**src/rtl/rng_arb_pkg.sv**
```systemverilog
`default_nettype none
// ============================================================================
// Module      : rng_arb_pkg
// Description : Shared definitions for the round-robin burst arbiter.
//               Holds the FSM state encodings, source count, burst counter
//               width and the round-robin winner helper.
// Revision    : 1.0 - initial release
// ============================================================================
package rng_arb_pkg;

  localparam int NUM_SRC = 4;
  localparam int BCNT_W  = 4;

  localparam logic [1:0] IDLE  = 2'd0;
  localparam logic [1:0] SERVE = 2'd1;
  localparam logic [1:0] GAP   = 2'd2;

  // Round-robin pick: the scan order is last+1, last+2, last+3, last.
  // The loop runs from the lowest to the highest priority, so the
  // highest-priority set bit is the last one written.
  function automatic logic [1:0] rr_pick(input logic [NUM_SRC-1:0] req,
                                         input logic [1:0]         last);
    logic [1:0] idx;
    rr_pick = last;
    for (int k = NUM_SRC; k >= 1; k--) begin
      idx = last + 2'(k);
      if (req[idx]) rr_pick = idx;
    end
  endfunction

endpackage
`default_nettype wire

```
**src/rtl/rng_mux_arbiter_mux.sv**
```systemverilog
`default_nettype none
// ============================================================================
// Module      : mux
// Description : Combinational 4:1 data selector.
// Ports       : in_1..in_4 - source data (sources 0..3)
//               sel        - source index
//               out_data   - selected data
// Revision    : 1.0 - initial release
// ============================================================================
module mux #(
  parameter int WIDTH_4 = 4,
  parameter int WIDTH_2 = 2
) (
  input  logic [WIDTH_4-1:0] in_1,
  input  logic [WIDTH_4-1:0] in_2,
  input  logic [WIDTH_4-1:0] in_3,
  input  logic [WIDTH_4-1:0] in_4,
  input  logic [WIDTH_2-1:0] sel,
  output logic [WIDTH_4-1:0] out_data
);

  always_comb begin
    out_data = in_1;
    case (sel[1:0])
      2'd0:    out_data = in_1;
      2'd1:    out_data = in_2;
      2'd2:    out_data = in_3;
      default: out_data = in_4;
    endcase
  end

endmodule
`default_nettype wire

```
**src/rtl/rng_mux_arbiter.sv**
```systemverilog
`default_nettype none
// ============================================================================
// Module      : rng_mux_arbiter
// Description : Four-source round-robin arbiter with burst grants feeding a
//               4:1 data mux. Each grant carries burst_len+1 beats, ends
//               early if the granted source drops its request, and is always
//               followed by a one-cycle gap before the next arbitration.
// Ports       : clk, rst_n       - clock, async active-low reset
//               req[3:0]         - per-source requests
//               in_1..in_4       - source data
//               burst_len[3:0]   - beats per grant minus one (sampled at grant)
//               out_ready        - downstream accepts a beat
//               out_valid        - beat present on out_data
//               out_data         - data of the granted source
//               gnt[3:0]         - one-hot grant
//               sel              - index of the granted source
// Revision    : 1.0 - initial release
// ============================================================================
module rng_mux_arbiter
  import rng_arb_pkg::*;
#(
  parameter int WIDTH_4 = 4,
  parameter int WIDTH_2 = 2
) (
  input  logic               clk,
  input  logic               rst_n,
  input  logic [3:0]         req,
  input  logic [WIDTH_4-1:0] in_1,
  input  logic [WIDTH_4-1:0] in_2,
  input  logic [WIDTH_4-1:0] in_3,
  input  logic [WIDTH_4-1:0] in_4,
  input  logic [3:0]         burst_len,
  input  logic               out_ready,
  output logic               out_valid,
  output logic [WIDTH_4-1:0] out_data,
  output logic [3:0]         gnt,
  output logic [WIDTH_2-1:0] sel
);

  logic [1:0]        state;
  logic [1:0]        last_src;
  logic [BCNT_W-1:0] burst_q;
  logic [BCNT_W-1:0] beat_cnt;
  logic [1:0]        pick;
  logic              req_sel;

  assign req_sel   = req[sel[1:0]];
  assign pick      = rr_pick(req, last_src);
  // Valid follows the live request of the granted source, so a dropped
  // request suppresses the beat in the same cycle.
  assign out_valid = (state == SERVE) && req_sel;

  always_ff @(posedge clk or negedge rst_n) begin
    if (!rst_n) begin
      state    <= IDLE;
      gnt      <= '0;
      sel      <= '0;
      last_src <= 2'd3;
      burst_q  <= '0;
      beat_cnt <= '0;
    end else begin
      case (state)
        SERVE: begin
          if (!req_sel) begin
            state <= GAP;
            gnt   <= '0;
          end else if (out_ready) begin
            beat_cnt <= beat_cnt + 4'd1;
            if (beat_cnt == burst_q) begin
              state <= GAP;
              gnt   <= '0;
            end
          end
        end
        // IDLE and GAP arbitrate identically; GAP differs only in that it
        // is always entered for exactly one cycle after a grant.
        default: begin
          if (|req) begin
            state    <= SERVE;
            sel      <= WIDTH_2'(pick);
            gnt      <= 4'b0001 << pick;
            last_src <= pick;
            burst_q  <= burst_len;
            beat_cnt <= '0;
          end else begin
            state <= IDLE;
            gnt   <= '0;
          end
        end
      endcase
    end
  end

  mux #(
    .WIDTH_4 (WIDTH_4),
    .WIDTH_2 (WIDTH_2)
  ) u_mux (
    .in_1     (in_1),
    .in_2     (in_2),
    .in_3     (in_3),
    .in_4     (in_4),
    .sel      (sel),
    .out_data (out_data)
  );

endmodule
`default_nettype wire

```
**config.mk**
```make
export PLATFORM = asap7
export DESIGN_NAME = rng_mux_arbiter
export DESIGN_NICKNAME = d
export VERILOG_FILES = /design/src/rtl/rng_arb_pkg.sv /design/src/rtl/rng_mux_arbiter_mux.sv /design/src/rtl/rng_mux_arbiter.sv
export SDC_FILE = /design/constraint.sdc
export NUM_CORES = 1
export LEC_CHECK = 0
export BUFFER_PORTS_ARGS = -buffer_cell BUFx2_ASAP7_75t_R
export CAP_MARGIN = 40
export CELL_PAD_IN_SITES_DETAIL_PLACEMENT = 1
export CELL_PAD_IN_SITES_GLOBAL_PLACEMENT = 1
export CORE_ASPECT_RATIO = 1.5
export CORE_UTILIZATION = 36
export CORNER = BC
export DETAILED_ROUTE_END_ITERATION = 8
export GPL_TIMING_DRIVEN = 0
export HOLD_SLACK_MARGIN = 6.0
export PLACE_DENSITY = 0.77
export SLEW_MARGIN = 0
export SYNTH_ARGS = -nofsm -noshare
export SYNTH_HDL_FRONTEND = slang
export SYNTH_SLANG_ARGS = --single-unit
```
**constraint.sdc**
```tcl
# times in ps, capacitances in fF
create_clock -name clk -period 170 [get_ports clk]
set_input_delay 34 -clock clk [delete_from_list [all_inputs] [get_ports clk]]
set_output_delay 34 -clock clk [all_outputs]
set_load 1 [all_outputs]
```
==> results of run 1 <==
-- repair_timing --
item / CTS / global route
pin swaps: 5 / 1
endpoints found under the setup margin: 14 / 16
endpoints found under the hold margin: 2 / 0
resized for setup: 4 / 1
setup buffers: 6 / 0
hold buffers: 1 / 0
-- final cells by class --
type,count,area (µm²),area share (%)
plain buffers,7,0.7582,3.210
repair buffers,43,3.237,13.70
flip-flops and latches,18,6.823,28.89
inverters,20,0.9914,4.198
clock buffers,3,0.2187,0.9259
multi-input cells,90,8.996,38.09
tie cells,18,0.7873,3.333
well taps,62,1.808,7.654
-- layer usage --
layer	up-vias	wire length, µm
M3	59	220
M4	12	26
M1	563	-
M5	0	11
M2	732	139
M7	-	0
M6	0	0
-- worst max-delay path: stages, from the launching register on --
cell         delay [ps]
DFFASRHQNx1          48
BUFx6f               19
AND2x2               16
AO21x1               16
OR2x2                16
OA21x2               12
BUFx2                13
-- power breakdown --
part / switching [mW] / internal [mW]
Sequential: 0.0460 / 0.230
Clock: 0.0469 / 0.0242
Combinational: 0.341 / 0.399
-- layout by cell type, fill, tap and decap left out, types with 6 or more instances in the layout --
| cell type | n |
|---|---|
| TIEHIx1 | 18 |
| AND2x2 | 14 |
| BUFx2 | 41 |
| NAND2x1 | 7 |
| OA21x2 | 8 |
| AO21x1 | 16 |
| BUFx3 | 9 |
| DFFASRHQNx1 | 18 |
| INVx1 | 16 |
| OR3x1 | 6 |
-- state kept, by name, summed over array words and instances, names as in the netlist --
signal and flops:
state 2, gnt 4, last_src 2, burst_q 4, beat_cnt 4, sel 2
-- synthesized netlist by cell type, drive strengths merged --
master and number:
AOI22 2, AND3 4, OR2 4, INV 20, OR4 3, AND5 1
AO21 16, XNOR2 4, NOR2 4, OA211 2, OR3 6, AND2 15
AOI21 5, AO32 5, TIEHI 1, OA21 8, BUF 7, DFFASRHQN 18
NAND2 7, OAI21 4
-- final timing paths --
| check | start | end | slack, ps |
|---|---|---|---|
| max in group asynchronous | rst_n | last_src[0]$_DFFE_PN1P_ | 119 |
| worst min-delay path | burst_len[3] | burst_q[3]$_DFFE_PN0P_ | 12 |
| min in group asynchronous | rst_n | sel[1]$_DFFE_PN0P_ | 18 |
| worst min register to register | beat_cnt[3]$_DFFE_PN0P_ | beat_cnt[3]$_DFFE_PN0P_ | 45 |
| worst max-delay path | sel[1]$_DFFE_PN0P_ | out_data[0] | -37 |
| worst max register to register | sel[1]$_DFFE_PN0P_ | beat_cnt[3]$_DFFE_PN0P_ | -33 |
-- cells by family after synthesis --
group | Yosys count | synth area share [%]
DFF | 18 | 39.16
AOI/OAI and AO/OA | 42 | 25.10
buffers and inverters | 27 | 9.289
xor gates and xnor gates | 4 | 3.682
and+or+nand+nor | 44 | 22.51
other | 1 | 0.2510
-- per-stage QoR --
step                      std cells  util (%)  hold slack [ps]  total power [mW]  setup WS [ps]
after floorplan                 153         -            8.208            0.8381         -2.910
after global placement          251     48.17            42.82            0.9530         -14.36
after detailed placement        251     48.17            42.83            0.9673         -17.61
after CTS                       261     50.12            11.13             1.088         -38.54
after global routing            261     50.25            10.10             1.131         -43.25
final                           261     50.25            11.69             1.088         -37.30
==> flow_results.org, run 1 <==
** Routing
- Total wirelength of the detailed-routed design :: 398 µm
- Number of design rule violations left after detail routing :: 0
- The pre-antenna-repair detailed-routing pass consisted of 2 iterations.
- Post-detailed-route count of antenna-violating nets :: 0
- Ratio of routed vias to standard cells :: 5.234
- After detailed routing, the average wire length per cell comes to 1.525 µm.
- The detailed router finished its first iteration with 15 violations.
- The detailed router placed 1366 vias in this run.

** Cells and area
- Of the cells placed in the final design, the portion with a size suffix greater than 1 is 45.23%.
- Number of inserted filler cells in the final layout :: 362
- After routing the design area is 23.62 µm².
- The net count of the finished layout is 228.
- The area growth from synthesis to layout is 35.57%.
- Antenna cell count :: 0

** Critical path
- STA classifies the critical path endpoint as an output pin.
- STA puts the critical path data required time at 136 ps.
- Largest fanout on the critical path :: 10
- The number of cells on the worst reg-to-reg path is 8.
- At the worst endpoint, the arrival time is 173 ps.
- Type of the worst setup path :: flip-flop to output pin
- Worst Setup Start Kind :: flip-flop

** STA
- Relative max-transition margin :: 77.32%
- Final Max Tran Viols :: 0
- Time the worst path needs with I/O delays and setup :: 207.3 ps
- For this run, the top clock speed supported by timing is 4.824 GHz.
- At the pin with the least slew margin, the transition time is 72.57 ps.
- For the final database, setup skew stands at 2.070 ps.
- In the final timing run, aggregate negative setup slack is -378.1 ps.
- Setup repair after global routing missed its margin :: true
- Setup-failing EPs final :: 15
- Number of hold violations in the final report :: 0
- The worst path uses 121.9% of the clock period.
- Once routing completed, OpenROAD measured the worst setup slack at -37.30 ps.

** Status
- Result of the run :: finished with violations
- Failing checks :: setup timing

** Global route
- Largest net degree at the start of global routing :: 19
- Global routing M3 resource utilization :: 14.58%
- Global routing usage on M2 :: 10.99%
- Wire length of the first global-routing pass :: 638 µm
- The total overflow left after global routing is 0.
- Busiest layer in global routing :: M3
- In the global route stage, overall resource usage came out at 6.170%.
- The via count of the first global-routing pass came to 1442.
- Grt M4 use :: 1.858%

** Clock tree
- Number of clock sinks seen by CTS :: 18
- Clk root buf :: BUFx2
- At the later pin of the worst-skew pair, clock insertion delay measures 33 ps.
- The longest clock path from root to sink contains 2 buffers.
- Counting the buffers created by CTS gives 3.
- TritonCTS built the clock tree.
- Clock input transition at the sequential cells of the worst setup and hold paths :: 21 ps
- Deepest level of the CTS H-tree :: 1

** Worst hold path
- The min-delay analysis places its worst path in the category input port to flip-flop.
- The worst hold path was traced through 2 stages.

** Synth
- Flops & latches, synth :: 18
- Synthesis produced 136 cells.
- Area contributors post-synth :: DFFASRHQNx1 39%, AO21x1 8.0%, AND2x2 7.5%
- Proportion of synthesized chip area in sequential cells :: 39.16%
- The average instance in the mapped netlist occupies 0.1281 µm².
- For this run, the number of Yosys warnings is 1.
- Post-Syn Area :: 17.42 µm²
- After synthesis, the netlist uses 23 different library cells.
- DFFASRHQNx1 takes more of the synthesized area than any other cell.
- The top cell type by area accounts for 39.16% of the synthesized area.

** Floorplan
- Starting utilization of the core area :: 37.07%
- Die boundary height :: 10.52 µm
- DIE AREA :: 80.79 µm²
- The die is 7.680 µm wide.
- I/O pin cnt :: 38
- Count of standard-cell rows :: 31
- Core region area :: 47.01 µm²

** Placement
- Final HPWL DP :: 330.6 µm
- Final estimated routing congestion in global placement :: 0.5325
- Buffers placed on the I/O ports in this run total 36.
- The placed instances occupy a cell area of 22.64 µm².

** Power and ir drop
- Max IR drop VDD :: 0.01628 V
- Dividing total power by cell area gives a power density of 46050 nW/µm².
- LEAKAGE :: 12.00 nW

** Job
- Max-cap violations in this run came to 0.
Note: power is estimated with default switching activity, not from simulation.
==> run 2, diff against run 1 <==
==> constraint.sdc (replaced) <==
# times in ps, capacitances in fF
create_clock -name clk -period 170 [get_ports clk]
set_input_delay 0 -clock clk [delete_from_list [all_inputs] [get_ports clk]]
set_output_delay 0 -clock clk [all_outputs]
set_load 1 [all_outputs]
==> run 2 against run 1 <==
Effect of this change:
- the run still ends with setup timing unresolved
- worst hold slack improved by 0.14 ps
- final cell count rose by 9.2%
- non-clock buffer count rose by 23
- global-route usage rose by 0.83 points
- clock skew rose by 0.50 ps
- critical path type is now flip-flop to flip-flop
- critical endpoint is now beat_cnt[3]$_DFFE_PN0P_
==> flow_results.org, run 2 (synthesized netlist as in run 1, its figures left out) <==
** Critical path
- Worst Setup Start Kind :: flip-flop
- The number of cells on the worst reg-to-reg path came to 7 (-1).
- The worst setup path is of the flip-flop to flip-flop kind.
- The maximum fanout along the worst path is 7 (-3).
- The worst register-to-register path begins at sel[1]$_DFFE_PN0P_.
- Kind of capture point of the worst setup path :: flip-flop
- Slack of the worst reg-to-reg path :: -16 ps (+16 ps)
- The required time at the worst-slack endpoint is 191 ps (+55 ps).
- Reg-to-reg endpoint :: beat_cnt[3]$_DFFE_PN0P_
- The critical path data arrival time is 208 ps (+34 ps).

** Cells and area
- The count of fill cells added during filler insertion came to 376 (+3.9%).
- Largest registers :: beat_cnt x4, burst_q x4, gnt x4
- Share of cells above drive strength 1 :: 51.12% (+5.9 points)
- The final core area utilization was 54.96% (+4.7 points).
- Commonest non-fill, non-tap cells in the layout :: 55 x BUFx2, 18 x DFFASRHQNx1, 18 x TIEHIx1
- Total Nets Final :: 251 (+10%)
- The area growth from synthesis to layout is 48.29%.
- Most frequent standard cell in the layout excluding fill and tap cells :: BUFx2
- Number of cells in the finished layout apart from fillers :: 285 (+9.2%)
- The antenna cell count was 0 (unchanged).

** Placement
- Final HPWL DP :: 337.6 µm (+2.1%)
- The number of cells after detailed placement was 251 (unchanged).
- Final estimated routing congestion in global placement :: 0.5289 (-0.68%)
- The number of I/O port buffers was 36 (unchanged).

** Worst hold path
- End of the worst hold path :: gnt[0]$_DFFE_PN0P_
- In this run the worst hold path is classified as input port to flip-flop.
- In this run the most critical hold path is launched from req[1].
- WHS Path Cells :: 4 (+2)

** Routing
- WL/cell :: 1.596 µm (+4.7%)
- M4 routed WL :: 31 µm (+19%)
- The wire length on M3 came to 260 µm (+18%).
- First-pass detailed-route iteration total :: 2 (unchanged)
- The via total after detailed routing is 1527 (+12%).
- The number of vias per cell came to 5.358 (+2.4%).
- Number of design rule violations left after detail routing :: 0 (unchanged)
- The remaining antenna violation count after routing was 0 (unchanged).
- Starting DRT DRC Count :: 15 (unchanged)
- The aggregate routed wire length was 455 µm (+14%).
- The M2 layer wirelength in the final routing is 149 µm (+7.2%).

** Floorplan
- The chip width was 7.680 µm (unchanged).
- DIE AREA :: 80.79 µm² (unchanged)
- Die boundary height :: 10.52 µm (unchanged)
- The number of top-level pins was 38 (unchanged).
- The area inside the core boundary was 47.01 µm² (unchanged).
- Count of standard-cell rows :: 31 (unchanged)
- The starting utilization of the core area is 37.07% (unchanged).

** Clock tree
- The number of sinks on the clock net came to 18 (unchanged).
- Deepest level of the CTS H-tree :: 1 (unchanged)
- Clock input transition at the sequential cells of the worst setup and hold paths :: 22 ps (about the same)
- TritonCTS clock tree :: done
- Skew-Pair Late Insertion Delay :: 34 ps (about the same)
- Maximum buffer depth of the clock tree :: 2 (unchanged)
- The cell sitting at the root of the clock tree is a BUFx2.
- Number of CTS-inserted buffers :: 3 (unchanged)

** STA
- Relative max-transition margin :: 77.09% (-0.23 points)
- Slew at the pin with the worst max-slew slack :: 73.31 ps (+0.7369 ps)
- Achievable frequency :: 5.371 GHz (+11%)
- The clock skew was 2.570 ps (+0.4998 ps).
- Final worst path period share :: 109.5% (-12 points)
- Final Max Tran Viols :: 0 (unchanged)
- Time the worst path needs with I/O delays and setup :: 186.2 ps (-21.11 ps)
- Min setup slack post-route :: -16.19 ps (+21.11 ps)
- Setup repair after global routing missed its margin :: true
- Number of hold violations in the final report :: 0 (unchanged)
- The final setup violation count came to 13 (-2).

** Power and ir drop
- Max IR drop VDD :: 0.01774 V (+8.9%)
- The switching portion of total power was 38.49% (-1.4 points).
- Internal power :: 0.7392 mW (+13%)
- The switching power is 0.4626 mW (+6.6%).
- The power share of the combinational group was 68.9% (+0.8 points).
- LEAKAGE :: 13.83 nW (+15%)
- The sequential share of power was 22.7% (-2.7 points).
- Power per standard cell area :: 46520 nW/µm² (+1.0%)
- Portion of total power attributed to the clock network :: 8.4% (+1.9 points)

** Global route
- Vias in the first global route :: 1591 (+10%)
- Total global routing track utilization :: 6.996% (+0.83 points)
- The first-pass GRT wire length came to 725 µm (+14%).
- The overflow left after global routing is 0 (unchanged).
- The maximum number of pins on one net before global-route repair came to 19 (unchanged).

** Status
- Failing checks :: setup timing
- Result of the run :: finished with violations

** Job
- The number of max-cap violations was 0 (unchanged).
run 2: changes by cell type in the layout (fill, tap and decap cells not counted), sizes merged:
| cell | before | now |
|---|---|---|
| BUF | 53 | 77 |
run 2: how the worst max path moves through the flow:
| stage | startpoint | end | slack [ps] | depth (start not counted) |
|---|---|---|---|---|
| finish | sel[1]$_DFFE_PN0P_ | beat_cnt[3]$_DFFE_PN0P_ | -16 | 7 |
| global route | sel[1]$_DFFE_PN0P_ | beat_cnt[3]$_DFFE_PN0P_ | -20 | 7 |
| detailed placement | sel[0]$_DFFE_PN0P_ | beat_cnt[3]$_DFFE_PN0P_ | -10 | 7 |
| global placement | sel[0]$_DFFE_PN0P_ | beat_cnt[3]$_DFFE_PN0P_ | -8 | 7 |
| floorplan | sel[0]$_DFFE_PN0P_ | beat_cnt[3]$_DFFE_PN0P_ | -3 | 7 |
| CTS | sel[1]$_DFFE_PN0P_ | out_data[0] | -15 | 6 |
run 2: cell type report:
cell class | instances | area, µm² | area share, %
flip-flops and latches | 18 | 6.823 | 26.41
multi-input cells | 90 | 9.113 | 35.27
repair buffers | 66 | 5.161 | 19.98
plain buffers | 7 | 0.7582 | 2.935
tie cells | 18 | 0.7873 | 3.047
well taps | 62 | 1.808 | 6.998
inverters | 20 | 0.9914 | 3.837
clock buffers | 4 | 0.3937 | 1.524
run 2: power groups by stage:
stage / sequential, mW / combinational, mW / clock, mW
2_1_floorplan: 0.280 / 0.555 / 0
3_3_place_gp: 0.283 / 0.668 / 0
3_5_place_dp: 0.285 / 0.680 / 0
4_1_cts: 0.275 / 0.771 / 0.101
5_1_grt: 0.276 / 0.862 / 0.104
6_report: 0.273 / 0.828 / 0.101
run 2: stage by stage:
| stage | cell area (µm²) | setup TNS, ps | total power [mW] | hold slack [ps] | worst slack [ps] |
|---|---|---|---|---|---|
| finish | 25.84 | -173.5 | 1.202 | 11.83 | -16.19 |
| global route | 25.84 | -225.6 | 1.242 | 12.30 | -19.51 |
| CTS | 25.15 | -157.9 | 1.146 | 11.04 | -15.07 |
| detailed placement | 22.61 | -67.75 | 0.9659 | 8.149 | -10.37 |
| global placement | 22.61 | -47.93 | 0.9505 | 8.765 | -7.616 |
| floorplan | 18.18 | -4.870 | 0.8347 | -25.79 | -2.910 |
run 2: critical path, cell delays in order (launching register included):
cell	delay, ps
DFFASRHQNx1	46
BUFx3	18
NAND2x1	6
OA211x2	27
OR4x1	30
BUFx6f	16
OR3x1	22
OAI21x1	7
run 2: what timing repair did:
item | in CTS | in global routing
pin swaps | 7 | 6
endpoints found under the hold margin | 24 | 0
cloned | 0 | 0
hold buffers | 17 | 0
setup buffers | 9 | 4
resized for setup | 4 | 10
setup endpoints to repair | 13 | 18
run 2: per-layer routing:
layer / vias up / GRT usage, % / part of all wire (%)
M5: 0 / 2.347 / 3.1
M1: 610 / - / -
M7: - / 0 / 0
M6: 0 / 0 / 0
M3: 75 / 16.82 / 57
M4: 13 / 1.548 / 6.8
M2: 829 / 12.58 / 33
